### config.mk
export PLATFORM = asap7
export DESIGN_NAME = key_press_conditioner
export DESIGN_NICKNAME = d
export VERILOG_FILES = /design/src/rtl/key_cond_pkg.sv /design/src/rtl/key_debounce_channel.sv /design/src/rtl/key_press_conditioner.sv
export SDC_FILE = /design/constraint.sdc
export NUM_CORES = 1
export LEC_CHECK = 0
export ABC_AREA = 0
export BUFFER_PORTS_ARGS = -buffer_cell BUFx2_ASAP7_75t_R
export CORE_MARGIN = 2.5
export CORE_UTILIZATION = 30
export CORNER = BC
export DETAILED_ROUTE_END_ITERATION = 10
export MAX_ROUTING_LAYER = M5
export PLACE_DENSITY = 0.51
export SYNTH_ARGS = -nofsm -noshare
export SYNTH_HDL_FRONTEND = slang
export SYNTH_SLANG_ARGS = --single-unit
### constraint.sdc
# times in ps, capacitances in fF
create_clock -name inclk -period 675 [get_ports inclk]
set_clock_uncertainty 5 [all_clocks]
set_input_delay 67.5 -clock inclk [delete_from_list [all_inputs] [get_ports inclk]]
set_output_delay 67.5 -clock inclk [all_outputs]
set_load 2 [all_outputs]
### src/rtl/key_cond_pkg.sv
// rtl/key_cond_pkg.sv - shared types and constants for the key press conditioner
// Purpose: per-key FSM state encoding, key count, and a sizing helper.
// Ports: none (package).
package key_cond_pkg;

  localparam int NUM_KEYS = 3;

  typedef enum logic [1:0] {
    IDLE         = 2'd0,
    PRESS_WAIT   = 2'd1,
    HELD         = 2'd2,
    RELEASE_WAIT = 2'd3
  } key_state_t;

  function automatic int max3(input int a, input int b, input int c);
    int m;
    m = (a > b) ? a : b;
    return (m > c) ? m : c;
  endfunction

endpackage

### src/rtl/key_debounce_channel.sv
// rtl/key_debounce_channel.sv - one key: synchronizer, debounce FSM, repeat timer
// Purpose: debounce a single raw push-button and produce a level plus press/repeat strobes.
// Ports:
//   clk   - clock, all state on rising edge
//   rst   - asynchronous active-high reset
//   raw   - asynchronous raw key input
//   level - debounced pressed state (registered)
//   pulse - one-cycle strobe per accepted press and per repeat (registered)
module key_debounce_channel
  import key_cond_pkg::*;
#(
  parameter int DEBOUNCE_CYCLES      = 50000,
  parameter int KEY_ACTIVE_LOW       = 1,
  parameter int REPEAT_EN            = 0,
  parameter int REPEAT_DELAY_CYCLES  = 25000000,
  parameter int REPEAT_PERIOD_CYCLES = 5000000
) (
  input  logic clk,
  input  logic rst,
  input  logic raw,
  output logic level,
  output logic pulse
);

  localparam int CW = $clog2(max3(DEBOUNCE_CYCLES, REPEAT_DELAY_CYCLES,
                                  REPEAT_PERIOD_CYCLES)) + 1;
  localparam logic RAW_IDLE = (KEY_ACTIVE_LOW != 0) ? 1'b1 : 1'b0;

  logic          sync_a, sync_b;
  logic          active;
  key_state_t    state_q, state_d;
  logic [CW-1:0] cnt_q, cnt_d;
  logic [CW-1:0] repeat_term;
  logic          rep_q, rep_d;
  logic          level_q, level_d;
  logic          pulse_q, pulse_d;

  assign active = (KEY_ACTIVE_LOW != 0) ? ~sync_b : sync_b;

  always_ff @(posedge clk or posedge rst) begin
    if (rst) begin
      sync_a  <= RAW_IDLE;
      sync_b  <= RAW_IDLE;
      state_q <= IDLE;
      cnt_q   <= '0;
      rep_q   <= 1'b0;
      level_q <= 1'b0;
      pulse_q <= 1'b0;
    end else begin
      sync_a  <= raw;
      sync_b  <= sync_a;
      state_q <= state_d;
      cnt_q   <= cnt_d;
      rep_q   <= rep_d;
      level_q <= level_d;
      pulse_q <= pulse_d;
    end
  end

  // rep_q selects between the initial repeat delay and the steady repeat period.
  always_comb begin
    state_d     = state_q;
    cnt_d       = cnt_q;
    rep_d       = rep_q;
    level_d     = level_q;
    pulse_d     = 1'b0;
    repeat_term = rep_q ? CW'(REPEAT_PERIOD_CYCLES - 1) : CW'(REPEAT_DELAY_CYCLES - 1);
    case (state_q)
      IDLE: begin
        if (active) begin
          state_d = PRESS_WAIT;
          cnt_d   = '0;
        end
      end
      PRESS_WAIT: begin
        if (!active) begin
          state_d = IDLE;
          cnt_d   = '0;
        end else if (cnt_q == CW'(DEBOUNCE_CYCLES - 1)) begin
          state_d = HELD;
          level_d = 1'b1;
          pulse_d = 1'b1;
          cnt_d   = '0;
          rep_d   = 1'b0;
        end else begin
          cnt_d = cnt_q + CW'(1);
        end
      end
      HELD: begin
        if (!active) begin
          state_d = RELEASE_WAIT;
          cnt_d   = '0;
        end else if (cnt_q == repeat_term) begin
          // Timer wraps at its own terminal either way; only the strobe is gated.
          pulse_d = (REPEAT_EN != 0);
          cnt_d   = '0;
          rep_d   = 1'b1;
        end else begin
          cnt_d = cnt_q + CW'(1);
        end
      end
      RELEASE_WAIT: begin
        if (active) begin
          state_d = HELD;
          cnt_d   = '0;
          rep_d   = 1'b0;
        end else if (cnt_q == CW'(DEBOUNCE_CYCLES - 1)) begin
          state_d = IDLE;
          level_d = 1'b0;
          cnt_d   = '0;
        end else begin
          cnt_d = cnt_q + CW'(1);
        end
      end
      default: begin
        state_d = IDLE;
        cnt_d   = '0;
      end
    endcase
  end

  assign level = level_q;
  assign pulse = pulse_q;

endmodule

### src/rtl/key_press_conditioner.sv
// rtl/key_press_conditioner.sv - debounced level and press/repeat strobes for three keys
// Purpose: top-level wiring of one independent debounce channel per key.
// Ports:
//   inclk     - sole clock
//   reset     - asynchronous active-high reset
//   key_raw   - raw asynchronous push-button inputs, bit n = key n
//   key_level - debounced pressed state, 1 = pressed
//   key_pulse - one-cycle press strobes plus repeat strobes
module key_press_conditioner
  import key_cond_pkg::*;
#(
  parameter int DEBOUNCE_CYCLES      = 50000,
  parameter int KEY_ACTIVE_LOW       = 1,
  parameter int REPEAT_EN            = 0,
  parameter int REPEAT_DELAY_CYCLES  = 25000000,
  parameter int REPEAT_PERIOD_CYCLES = 5000000
) (
  input  logic                inclk,
  input  logic                reset,
  input  logic [NUM_KEYS-1:0] key_raw,
  output logic [NUM_KEYS-1:0] key_level,
  output logic [NUM_KEYS-1:0] key_pulse
);

  for (genvar gi = 0; gi < NUM_KEYS; gi++) begin : g_key
    key_debounce_channel #(
      .DEBOUNCE_CYCLES     (DEBOUNCE_CYCLES),
      .KEY_ACTIVE_LOW      (KEY_ACTIVE_LOW),
      .REPEAT_EN           (REPEAT_EN),
      .REPEAT_DELAY_CYCLES (REPEAT_DELAY_CYCLES),
      .REPEAT_PERIOD_CYCLES(REPEAT_PERIOD_CYCLES)
    ) u_chan (
      .clk  (inclk),
      .rst  (reset),
      .raw  (key_raw[gi]),
      .level(key_level[gi]),
      .pulse(key_pulse[gi])
    );
  end

endmodule

==> results of run 1 <==
## routing by layer
layer	vias up	routed length (um)	global-route usage (%)	share of wire, %
M6	0	0	-	0
M1	1822	-	-	-
M2	2771	544	8.49	42
M4	14	73	1.13	5.7
M5	0	16	0.874	1.2
M7	-	0	-	0
M3	166	648	7.42	51
## critical path, stage by stage, from the launching register on
cell and delay [ps]:
DFFASRHQNx1 57, AND4x1 25, AND5x1 31, AND4x1 38, OA21x2 24, OAI21x1 44, OA211x2 53
## registers in the layout, indices dropped and copies added (netlist names)
| signal | flops |
|---|---|
| g_key.u_chan.state_q | 6 |
| g_key.u_chan.cnt_q | 78 |
| g_key.u_chan.sync_b | 3 |
| g_key.u_chan.pulse | 3 |
| g_key.u_chan.sync_a | 3 |
| g_key.u_chan.rep_q | 3 |
| g_key.u_chan.level | 3 |
## power by group
group / internal (W) / switching [W]
clock network: 0.0000503 / 0.0000750
registers: 0.000130 / 0.00000441
logic: 0.00000790 / 0.0000180
total: 0.000188 / 0.0000973
## layout by cell type, fill, tap and decap left out, drive strengths merged, types with 9 or more instances in the layout
cell,instances
AND3,51
OR2,12
XOR2,25
TIEHI,99
NAND2,28
AO21,9
OAI21,38
OR4,32
OA21,9
NOR2,10
OA211,10
AND4,13
OR3,39
DFFASRHQN,99
BUF,23
AND2,37
INV,44
## worst max-delay path by stage
stage	end	slack [ps]	cells after the start	from
2_1_floorplan	g_key[0].u_chan.sync_a	338	1	reset
3_3_place_gp	g_key[1].u_chan.cnt_q[23]	396	6	g_key[1].u_chan.cnt_q[22]
3_5_place_dp	g_key[1].u_chan.cnt_q[23]	391	6	g_key[1].u_chan.cnt_q[4]
4_1_cts	g_key[1].u_chan.cnt_q[23]	389	6	g_key[1].u_chan.cnt_q[4]
5_1_grt	g_key[1].u_chan.cnt_q[23]	379	6	g_key[1].u_chan.cnt_q[4]
6_report	g_key[1].u_chan.cnt_q[23]	389	6	g_key[1].u_chan.cnt_q[4]
## metrics by stage
| stage | cells | hold slack [ps] | util [%] | power (W) |
|---|---|---|---|---|
| 2_1_floorplan | 597 | 25.8 | - | 0.000162 |
| 3_3_place_gp | 701 | 26.0 | 33.2 | 0.000164 |
| 3_5_place_dp | 701 | 26.1 | 33.2 | 0.000164 |
| 4_1_cts | 716 | 5.30 | 33.9 | 0.000290 |
| 5_1_grt | 716 | 3.84 | 33.9 | 0.000297 |
| 6_report | 716 | 8.90 | 33.9 | 0.000285 |
## logic make-up (layout without fill, tap and decap cells)
logic type / count (synthesis) / after routing
buffers and inverters: 64 / 67
AO/OA/AOI/OAI: 72 / 72
other: 1 / 99
AND/OR/NAND/NOR: 231 / 231
flip-flops: 99 / 99
XOR/XNOR: 32 / 32
## final cells by class
type                    instances  area [um^2]
inverters                      41         1.81
tie cells                      99         4.33
well taps                     116         3.38
flip-flops and latches         99         37.5
fillers                      1125          164
multi-input cells             335         34.8
clock buffers                  12         1.34
repair buffers                 11        0.816
clock inverters                 3        0.277
==> flow_summary_export.csv, run 1 <==
group,metric,value,unit
grt,grt_pass1_wl,2.15,mm
layout,nets,601,
synth,synth_area_leaders,"DFFASRHQNx1, AND3x1, OAI21x1",
clock_network,cts_tree,"done",
clock_network,htree_levels,3,
drt,viasPerCell,6.67,
floorplan,core,249,um^2
layout,area_growth,10.8,%
min_path,hp-start,"key_raw[2]",
timing,hold_viol_final,0,
clock_network,cts_root_buf,"BUFx4",
synth,ys_warn_count,1,
drt,totalWireLength,1.28,mm
setup_path,r2r_start,"g_key[1].u_chan.cnt_q[4]",
synth,ys_ff_latch,99,
drt,first_pass_iters,3,
floorplan,die_w,20.9,um
clock_network,hold_buffers,0,
grt,grt.total_usage,4.80,%
floorplan,fp-row-count,58,
synth,synth_top_area_share,49.3,%
drt,ant_nets,0,
clock_network,clock_latency,51,ps
clock_network,cts_setup_buffers,0,
min_path,hold-path-endpoint,"g_key[2].u_chan.sync_a",
timing,rsz0062_at_grt,"false",
synth,seq_area_frac_synth,49.3,%
layout,num_antenna_cells,0,
synth,synth_compound_area_share,10.9,%
timing,setup_ws,389,ps
clock_network,clock-sinks,99,
synth,synth_comb_area_leader,"simple AND/OR/NAND/NOR gates",
setup_path,worstSetupPathType,"reg -> reg",
synth,syn_area,76.0,um^2
power,p_leak,37.6,nW
setup_path,rr_endpoint,"g_key[1].u_chan.cnt_q[23]",
timing,worst_slew_pin_slew,164,ps
timing,fmax,3.49,GHz
layout,fin_area,84.2,um^2
timing,period_share,42.4,%
setup_path,cp.required,715,ps
setup_path,reg2reg_depth,6,
power,power.density,3380,nW/um^2
synth,synthSimpleGateAreaFrac,28.0,%
synth,synth.most_common_cell,"DFFASRHQNx1",
power,irDropWorstVdd,1.42,mV
layout,drive_gt1_share,22.3,%
grt,grt_max_degree,51,
synth,avgSynthCellArea,0.152,um^2
placed_design,dpl_cell_area,82.6,um^2
clock_network,cts_resized,0,
synth,synthFlopType,"DFFASRHQNx1",
setup_path,crit_path_max_fanout,26,
min_path,hold_path.class,"in -> reg",
timing,setup_tns,0,ps
grt,overflow,0,
timing,min_period,286,ps
synth,synthTopCellsByCount,"DFFASRHQNx1, AND3x1, INVx1, OAI21x1, OR3x1",
setup_path,reg2reg_slack,389,ps
setup_path,endpoint_kind,"register",
drt,drc,0,
timing,slew_violations,0,
floorplan,dieArea,438,um^2
floorplan,start_util,30.6,%
drt,vias,4773,
synth,syn-instance-count,499,
min_path,worstHoldPathCells,1,
setup_path,worst_setup_path_start_kind,"register",
placed_design,gp_congestion,0.587,
job,drv_cap,0,
placed_design,numPortBuffers,10,
drt,drt-initial-drc-count,114,
grt,grt_pass1_vias,4370,
synth,yosysTopAreaCell,"DFFASRHQNx1",
run_status,outcome,"finished, final reports clean",
placed_design,place_hpwl,893,um
clock_network,cts.path.max_buffers,2,
floorplan,die_h,20.9,um
synth,yosys.cell_types.count,34,
timing,finalSetupViolCount,0,
synth,synthAdderAreaFrac,0,%
synth,synth-async-reset-ratio,100,%
clock_network,cts_buffers,9,
floorplan,io_pins,11,
synth,synthXorXnorAreaFrac,6.75,%
clock_network,cts.clk_slew.worst_paths,22,ps
setup_path,worstPathArrival,327,ps
drt,wl_per_cell,1.79,um
placed_design,place_ws,391,ps
timing,slew_headroom,48.6,%
(Power assumes the default switching activity.)
==> inputs of run 2 (changes only) <==
- PLACE_DENSITY: 0.51 -> 0.53
- clock period: 675 -> 240 ps (I/O delays scaled with it)
==> run 2 against run 1 <==
Final area up 12%. Via count grew 7.8%. Total power rose to 3.0 times the previous value. Non-clock buffer count is 103 higher. Sequential power grew to 2.8 times the previous value. Fmax increased by 21%. Clock power rose to 3.1 times the previous value. Largest cell class unchanged.
==> flow_summary_export.csv, run 2 (synthesis results as in run 1) <==
group,metric,value,unit
setup_path,critPathMaxStageDelay,56,ps
power,irDropWorstVdd,5.26,mV
placed_design,place_hpwl,1.03,mm
drt,wl_per_cell,1.71,um
job,drv_cap,0,
layout,fin_area,94.1,um^2
timing,worst_slew_pin_slew,123,ps
timing,hold_viol_final,0,
power,p_leak,50.8,nW
drt,drt-initial-drc-count,123,
timing,period_share,98.6,%
clock_network,clock_latency,52,ps
drt,drc,0,
setup_path,reg2reg_depth,7,
placed_design,numPortBuffers,10,
layout,mostFrequentLayoutCells,"DFFASRHQNx1, TIEHIx1, BUFx3",
setup_path,worst_setup_path_start_kind,"register",
floorplan,dieArea,438,um^2
setup_path,endpoint_kind,"register",
clock_network,htree_levels,3,
grt,overflow,0,
floorplan,die_w,20.9,um
drt,viasPerCell,6.26,
power,power.density,9130,nW/um^2
clock_network,cts_buffers,9,
power,combinationalPowerShare,12.5,%
power,power,0.000860,W
power,power_frac_seq,43.1,%
run_status,outcome,"finished, final reports clean",
timing,slew_violations,0,
layout,num_antenna_cells,0,
drt,first_pass_iters,4,
drt,totalWireLength,1.40,mm
clock_network,clock-sinks,99,
layout,area_growth,23.7,%
setup_path,reg2reg_slack,3,ps
setup_path,crit_top_cell,"OR4x1",
timing,setup_ws,3.28,ps
setup_path,worstPathArrival,282,ps
setup_path,worstSetupPathType,"reg -> reg",
min_path,hold_path.class,"in -> async",
clock_network,cts.clk_slew.worst_paths,24,ps
setup_path,crit_path_max_fanout,12,
floorplan,core,249,um^2
clock_network,cts_tree,"done",
placed_design,place_ws,-6.43,ps
timing,fmax,4.22,GHz
setup_path,crit_chain,"OR4x1 -> OR4x1 -> OA21x2 -> OR4x1 -> AO211x2 -> BUFx6f -> AND2x2",
timing,min_period,237,ps
power,internal-power,0.000550,W
floorplan,start_util,30.6,%
clock_network,cts.path.max_buffers,2,
layout,top_register,"g_key.u_chan.cnt_q",
drt,ant_nets,0,
layout,fin_cells,822,
setup_path,r2r_start,"g_key[2].u_chan.cnt_q[16]",
layout,drive_gt1_share,34.0,%
setup_path,cp.required,286,ps
grt,grt.total_usage,5.18,%
power,swShare,36.0,%
layout,nets,706,
floorplan,fp-row-count,58,
grt,grt_pass1_vias,4874,
setup_path,rr_endpoint,"g_key[2].u_chan.cnt_q[19]",
setup_path,worst-path-buf-inv,1,
floorplan,io_pins,11,
floorplan,die_h,20.9,um
timing,slew_headroom,61.5,%
layout,fill_cells,1211,
power,power.switching,0.000310,W
grt,grt_max_degree,32,
placed_design,dpl.cell_count,777,
placed_design,dpl_cell_area,89.4,um^2
setup_path,crit_family,"simple AND/OR/NAND/NOR gates",
grt,grt_pass1_wl,2.34,mm
drt,vias,5147,
timing,finalSetupViolCount,0,
layout,largest_reg_flops,78,
layout,top_regs,"g_key.u_chan.cnt_q x78, g_key.u_chan.state_q x6",
clock_network,cts_root_buf,"BUFx4",
timing,rsz0062_at_grt,"false",
setup_path,critPathSlowestCell,"DFFASRHQNx1",
placed_design,gp_congestion,0.585,
power,pwr-share-clk,44.4,%
## run 2: layout make-up
type,instances,area [um^2],share of cell area [%]
multi-input combinational,337,35.0,37.2
tie,99,4.33,4.60
clock buffer,10,1.15,1.22
clock inverter,6,1.08,1.15
sequential,99,37.5,39.9
tap,116,3.38,3.59
inverter,41,1.81,1.92
timing repair buffer,114,9.86,10.5
## run 2: worst max-delay path by stage
stage	from	endpoint	slack (ps)	depth (start not counted)
finish	g_key[2].u_chan.cnt_q[16]	g_key[2].u_chan.cnt_q[19]	3	7
global route	g_key[2].u_chan.cnt_q[2]	g_key[2].u_chan.cnt_q[19]	0.3	6
CTS	g_key[0].u_chan.cnt_q[5]	g_key[0].u_chan.cnt_q[21]	0.1	7
detailed placement	g_key[0].u_chan.cnt_q[1]	g_key[0].u_chan.cnt_q[15]	-6	7
global placement	g_key[0].u_chan.cnt_q[1]	g_key[0].u_chan.cnt_q[15]	-4	7
floorplan	g_key[2].u_chan.cnt_q[0]	g_key[2].u_chan.cnt_q[13]	-13	7
## run 2: power by group through the flow
stage | registers [W] | clock network, W | logic (W)
after global placement | 0.000383 | 0 | 0.0000972
after floorplan | 0.000386 | 0 | 0.0000707
after global routing | 0.000371 | 0.000409 | 0.000114
after CTS | 0.000370 | 0.000392 | 0.000106
final | 0.000370 | 0.000382 | 0.000107
after detailed placement | 0.000383 | 0 | 0.0000980
## run 2: per-layer routing
metal | global-route usage, % | wire (um) | vias up
M7 | - | 0 | -
M6 | - | 0 | 0
M5 | 0.665 | 15 | 0
M4 | 1.38 | 66 | 13
M3 | 8.20 | 727 | 134
M2 | 9.02 | 594 | 2963
M1 | - | - | 2037
## run 2: timing repair
| item | in CTS | in global routing |
|---|---|---|
| hold endpoints to repair | 23 | 0 |
| pin swaps | 2 | 4 |
| gates resized for setup | 2 | 1 |
| setup buffers | 2 | 11 |
| gates cloned | 1 | 1 |
| setup endpoints to repair | 8 | 20 |
| hold buffers | 14 | 0 |
## run 2: worst min-delay path: stages
cell and delay (ps):
BUFx2 10, BUFx2 12, BUFx2 13, INVx2 34
## run 2: through the flow
stage	TNS, ps	util (%)	hold WS, ps
global route	0	37.8	7.72
global placement	-4.98	36.0	20.3
CTS	0	37.4	8.98
finish	0	37.8	9.45
detailed placement	-14.6	36.0	20.3
floorplan	-23.7	-	9.03
==> inputs of run 3 (changes only) <==
- CORE_MARGIN: 2.5 -> 1.2
- clock period: 240 -> 210 ps (I/O delays scaled with it)
==> run 3 against run 2 <==
Count of clock-buffer cells in the layout stayed put. Routed wire length is 3.0% higher. Non-clock buffer count is 81 higher. Global-route usage is 1.8 points higher. Clock power is 5.8% higher. The flow now finishes with violations (negative setup slack). Die area is 23% lower. Critical path type unchanged. Flip-flop and latch count stayed put. Fmax is 1.2% higher. Total power is 13% higher.
==> flow_summary_export.csv, run 3 (synthesis results as in run 1) <==
group,metric,value,unit
run_status,outcome,"finished, violations left",
run_status,violations,"negative setup slack",
floorplan,die_w,18.3,um
floorplan,start_util,30.6,%
clock_network,cts.clk_slew.worst_paths,22,ps
setup_path,worstPathArrival,266,ps
clock_network,htree_levels,3,
placed_design,place_ws,-29.0,ps
timing,whs,9.83,ps
layout,num_antenna_cells,0,
timing,fmax,4.28,GHz
layout,top_register,"g_key.u_chan.cnt_q",
drt,topRoutingLayerUsed,"M5",
floorplan,dieArea,336,um^2
setup_path,startpoint,"g_key[2].u_chan.cnt_q[2]",
placed_design,numPortBuffers,10,
grt,grt_pass1_vias,5246,
grt,grt_pass1_wl,2.42,mm
timing,period_share,111,%
drt,first_pass_iters,3,
layout,drive_gt1_share,41.5,%
clock_network,cts.path.max_buffers,2,
timing,slew_headroom,80.2,%
drt,wl_per_cell,1.60,um
layout,mostFrequentLayoutCells,"BUFx3, DFFASRHQNx1, TIEHIx1",
power,irDropWorstVdd,3.11,mV
setup_path,endpoint_kind,"register",
clock_network,clock-sinks,99,
min_path,hold_path.class,"in -> reg",
grt,grt.total_usage,6.98,%
floorplan,io_pins,11,
drt,totalWireLength,1.45,mm
setup_path,worstSetupPathType,"reg -> reg",
floorplan,die_h,18.3,um
timing,setup_ws,-23.8,ps
job,drv_cap,0,
timing,rsz0062_at_grt,"true",
clock_network,clock_latency,51,ps
setup_path,cp.required,242,ps
drt,m2Wirelength,607,um
clock_network,cts_root_buf,"BUFx4",
placed_design,gp_congestion,0.593,
timing,setup_tns,-1153,ps
placed_design,place_hpwl,1.05,mm
layout,area_growth,35.3,%
layout,top_regs,"g_key.u_chan.cnt_q x78, g_key.u_chan.state_q x6",
power,power.density,9470,nW/um^2
timing,worst_slew_pin_slew,63.4,ps
drt,wl_m3,750,um
clock_network,cts_tree,"done",
setup_path,worst_setup_path_start_kind,"register",
drt,drc,0,
timing,finalSetupViolCount,83,
timing,min_period,234,ps
drt,drt-initial-drc-count,121,
power,p_leak,65.0,nW
setup_path,r2r_start,"g_key[2].u_chan.cnt_q[2]",
drt,ant_nets,0,
setup_path,crit_path_max_fanout,8,
timing,hold_viol_final,0,
drt,vias,5516,
drt,wl_m4,55,um
layout,nets,786,
min_path,hp-start,"key_raw[2]",
floorplan,core,249,um^2
floorplan,fp-row-count,58,
grt,grt_max_degree,27,
grt,overflow,0,
layout,largest_reg_flops,78,
clock_network,cts_buffers,9,
drt,viasPerCell,6.12,
timing,slew_violations,0,
layout,mostFrequentLayoutCell,"BUFx3",
## run 3: power by group
part	leakage, nW	internal (W)	switching (W)
sequential	10.1	0.000416	0.00000651
combinational	53.7	0.0000670	0.0000810
clock	1.26	0.000152	0.000251
## run 3: metal layers
metal  track usage [%]  vias to the layer above
M1                   -                     2194
M7                   -                        -
M2                12.3                     3154
M5                1.65                        0
M3                11.1                      143
M4                1.06                       25
M6                   -                        0
## run 3: critical path, cell delays in order (launching register included)
cell         delay [ps]
DFFASRHQNx1          45
OR4x2                34
OR3x2                26
OR3x2                34
OR4x1                35
XOR2x2               27
AND2x4               13
## run 3: layout make-up
class                           count  area (um^2)
Clock inverter                      5        0.452
Timing Repair Buffer              195         17.8
Multi-Input combinational cell    336         36.4
Tap cell                          116         3.38
Tie cell                           99         4.33
Clock buffer                       10         1.15
Sequential cell                    99         37.5
Fill cell                        1219          146
Inverter                           41         1.81
## run 3: repair_timing
action                                 in CTS  in global routing
cloned                                      3                  0
hold buffers                               16                  0
pin swaps                                  35                 38
setup buffers                              14                 16
endpoints found under the hold margin      18                  0
gates resized for setup                    28                 14
setup endpoints to repair                  76                 86
## run 3: path summary, 6_finish.rpt
check | endpoint | slack [ps] | depth (start not counted)
setup / recovery | g_key[2].u_chan.cnt_q[19] | -24 | 6
hold / removal | g_key[2].u_chan.sync_a | 10 | 5
setup reg to reg | g_key[2].u_chan.cnt_q[19] | -24 | 6
hold reg to reg | g_key[0].u_chan.sync_b | 24 | 1
max in group asynchronous | g_key[1].u_chan.sync_a | 121 | 6
min in group asynchronous | g_key[0].u_chan.cnt_q[4] | 12 | 5
## run 3: stage by stage
step                      power [W]  utilization (%)  cell area, um^2  std cells
final                      0.000974             41.4              103        901
after floorplan            0.000528                -             81.0        597
after global routing        0.00101             41.4              103        901
after detailed placement   0.000560             38.4             95.4        839
after CTS                  0.000983             40.6              101        887
after global placement     0.000558             38.4             95.4        839
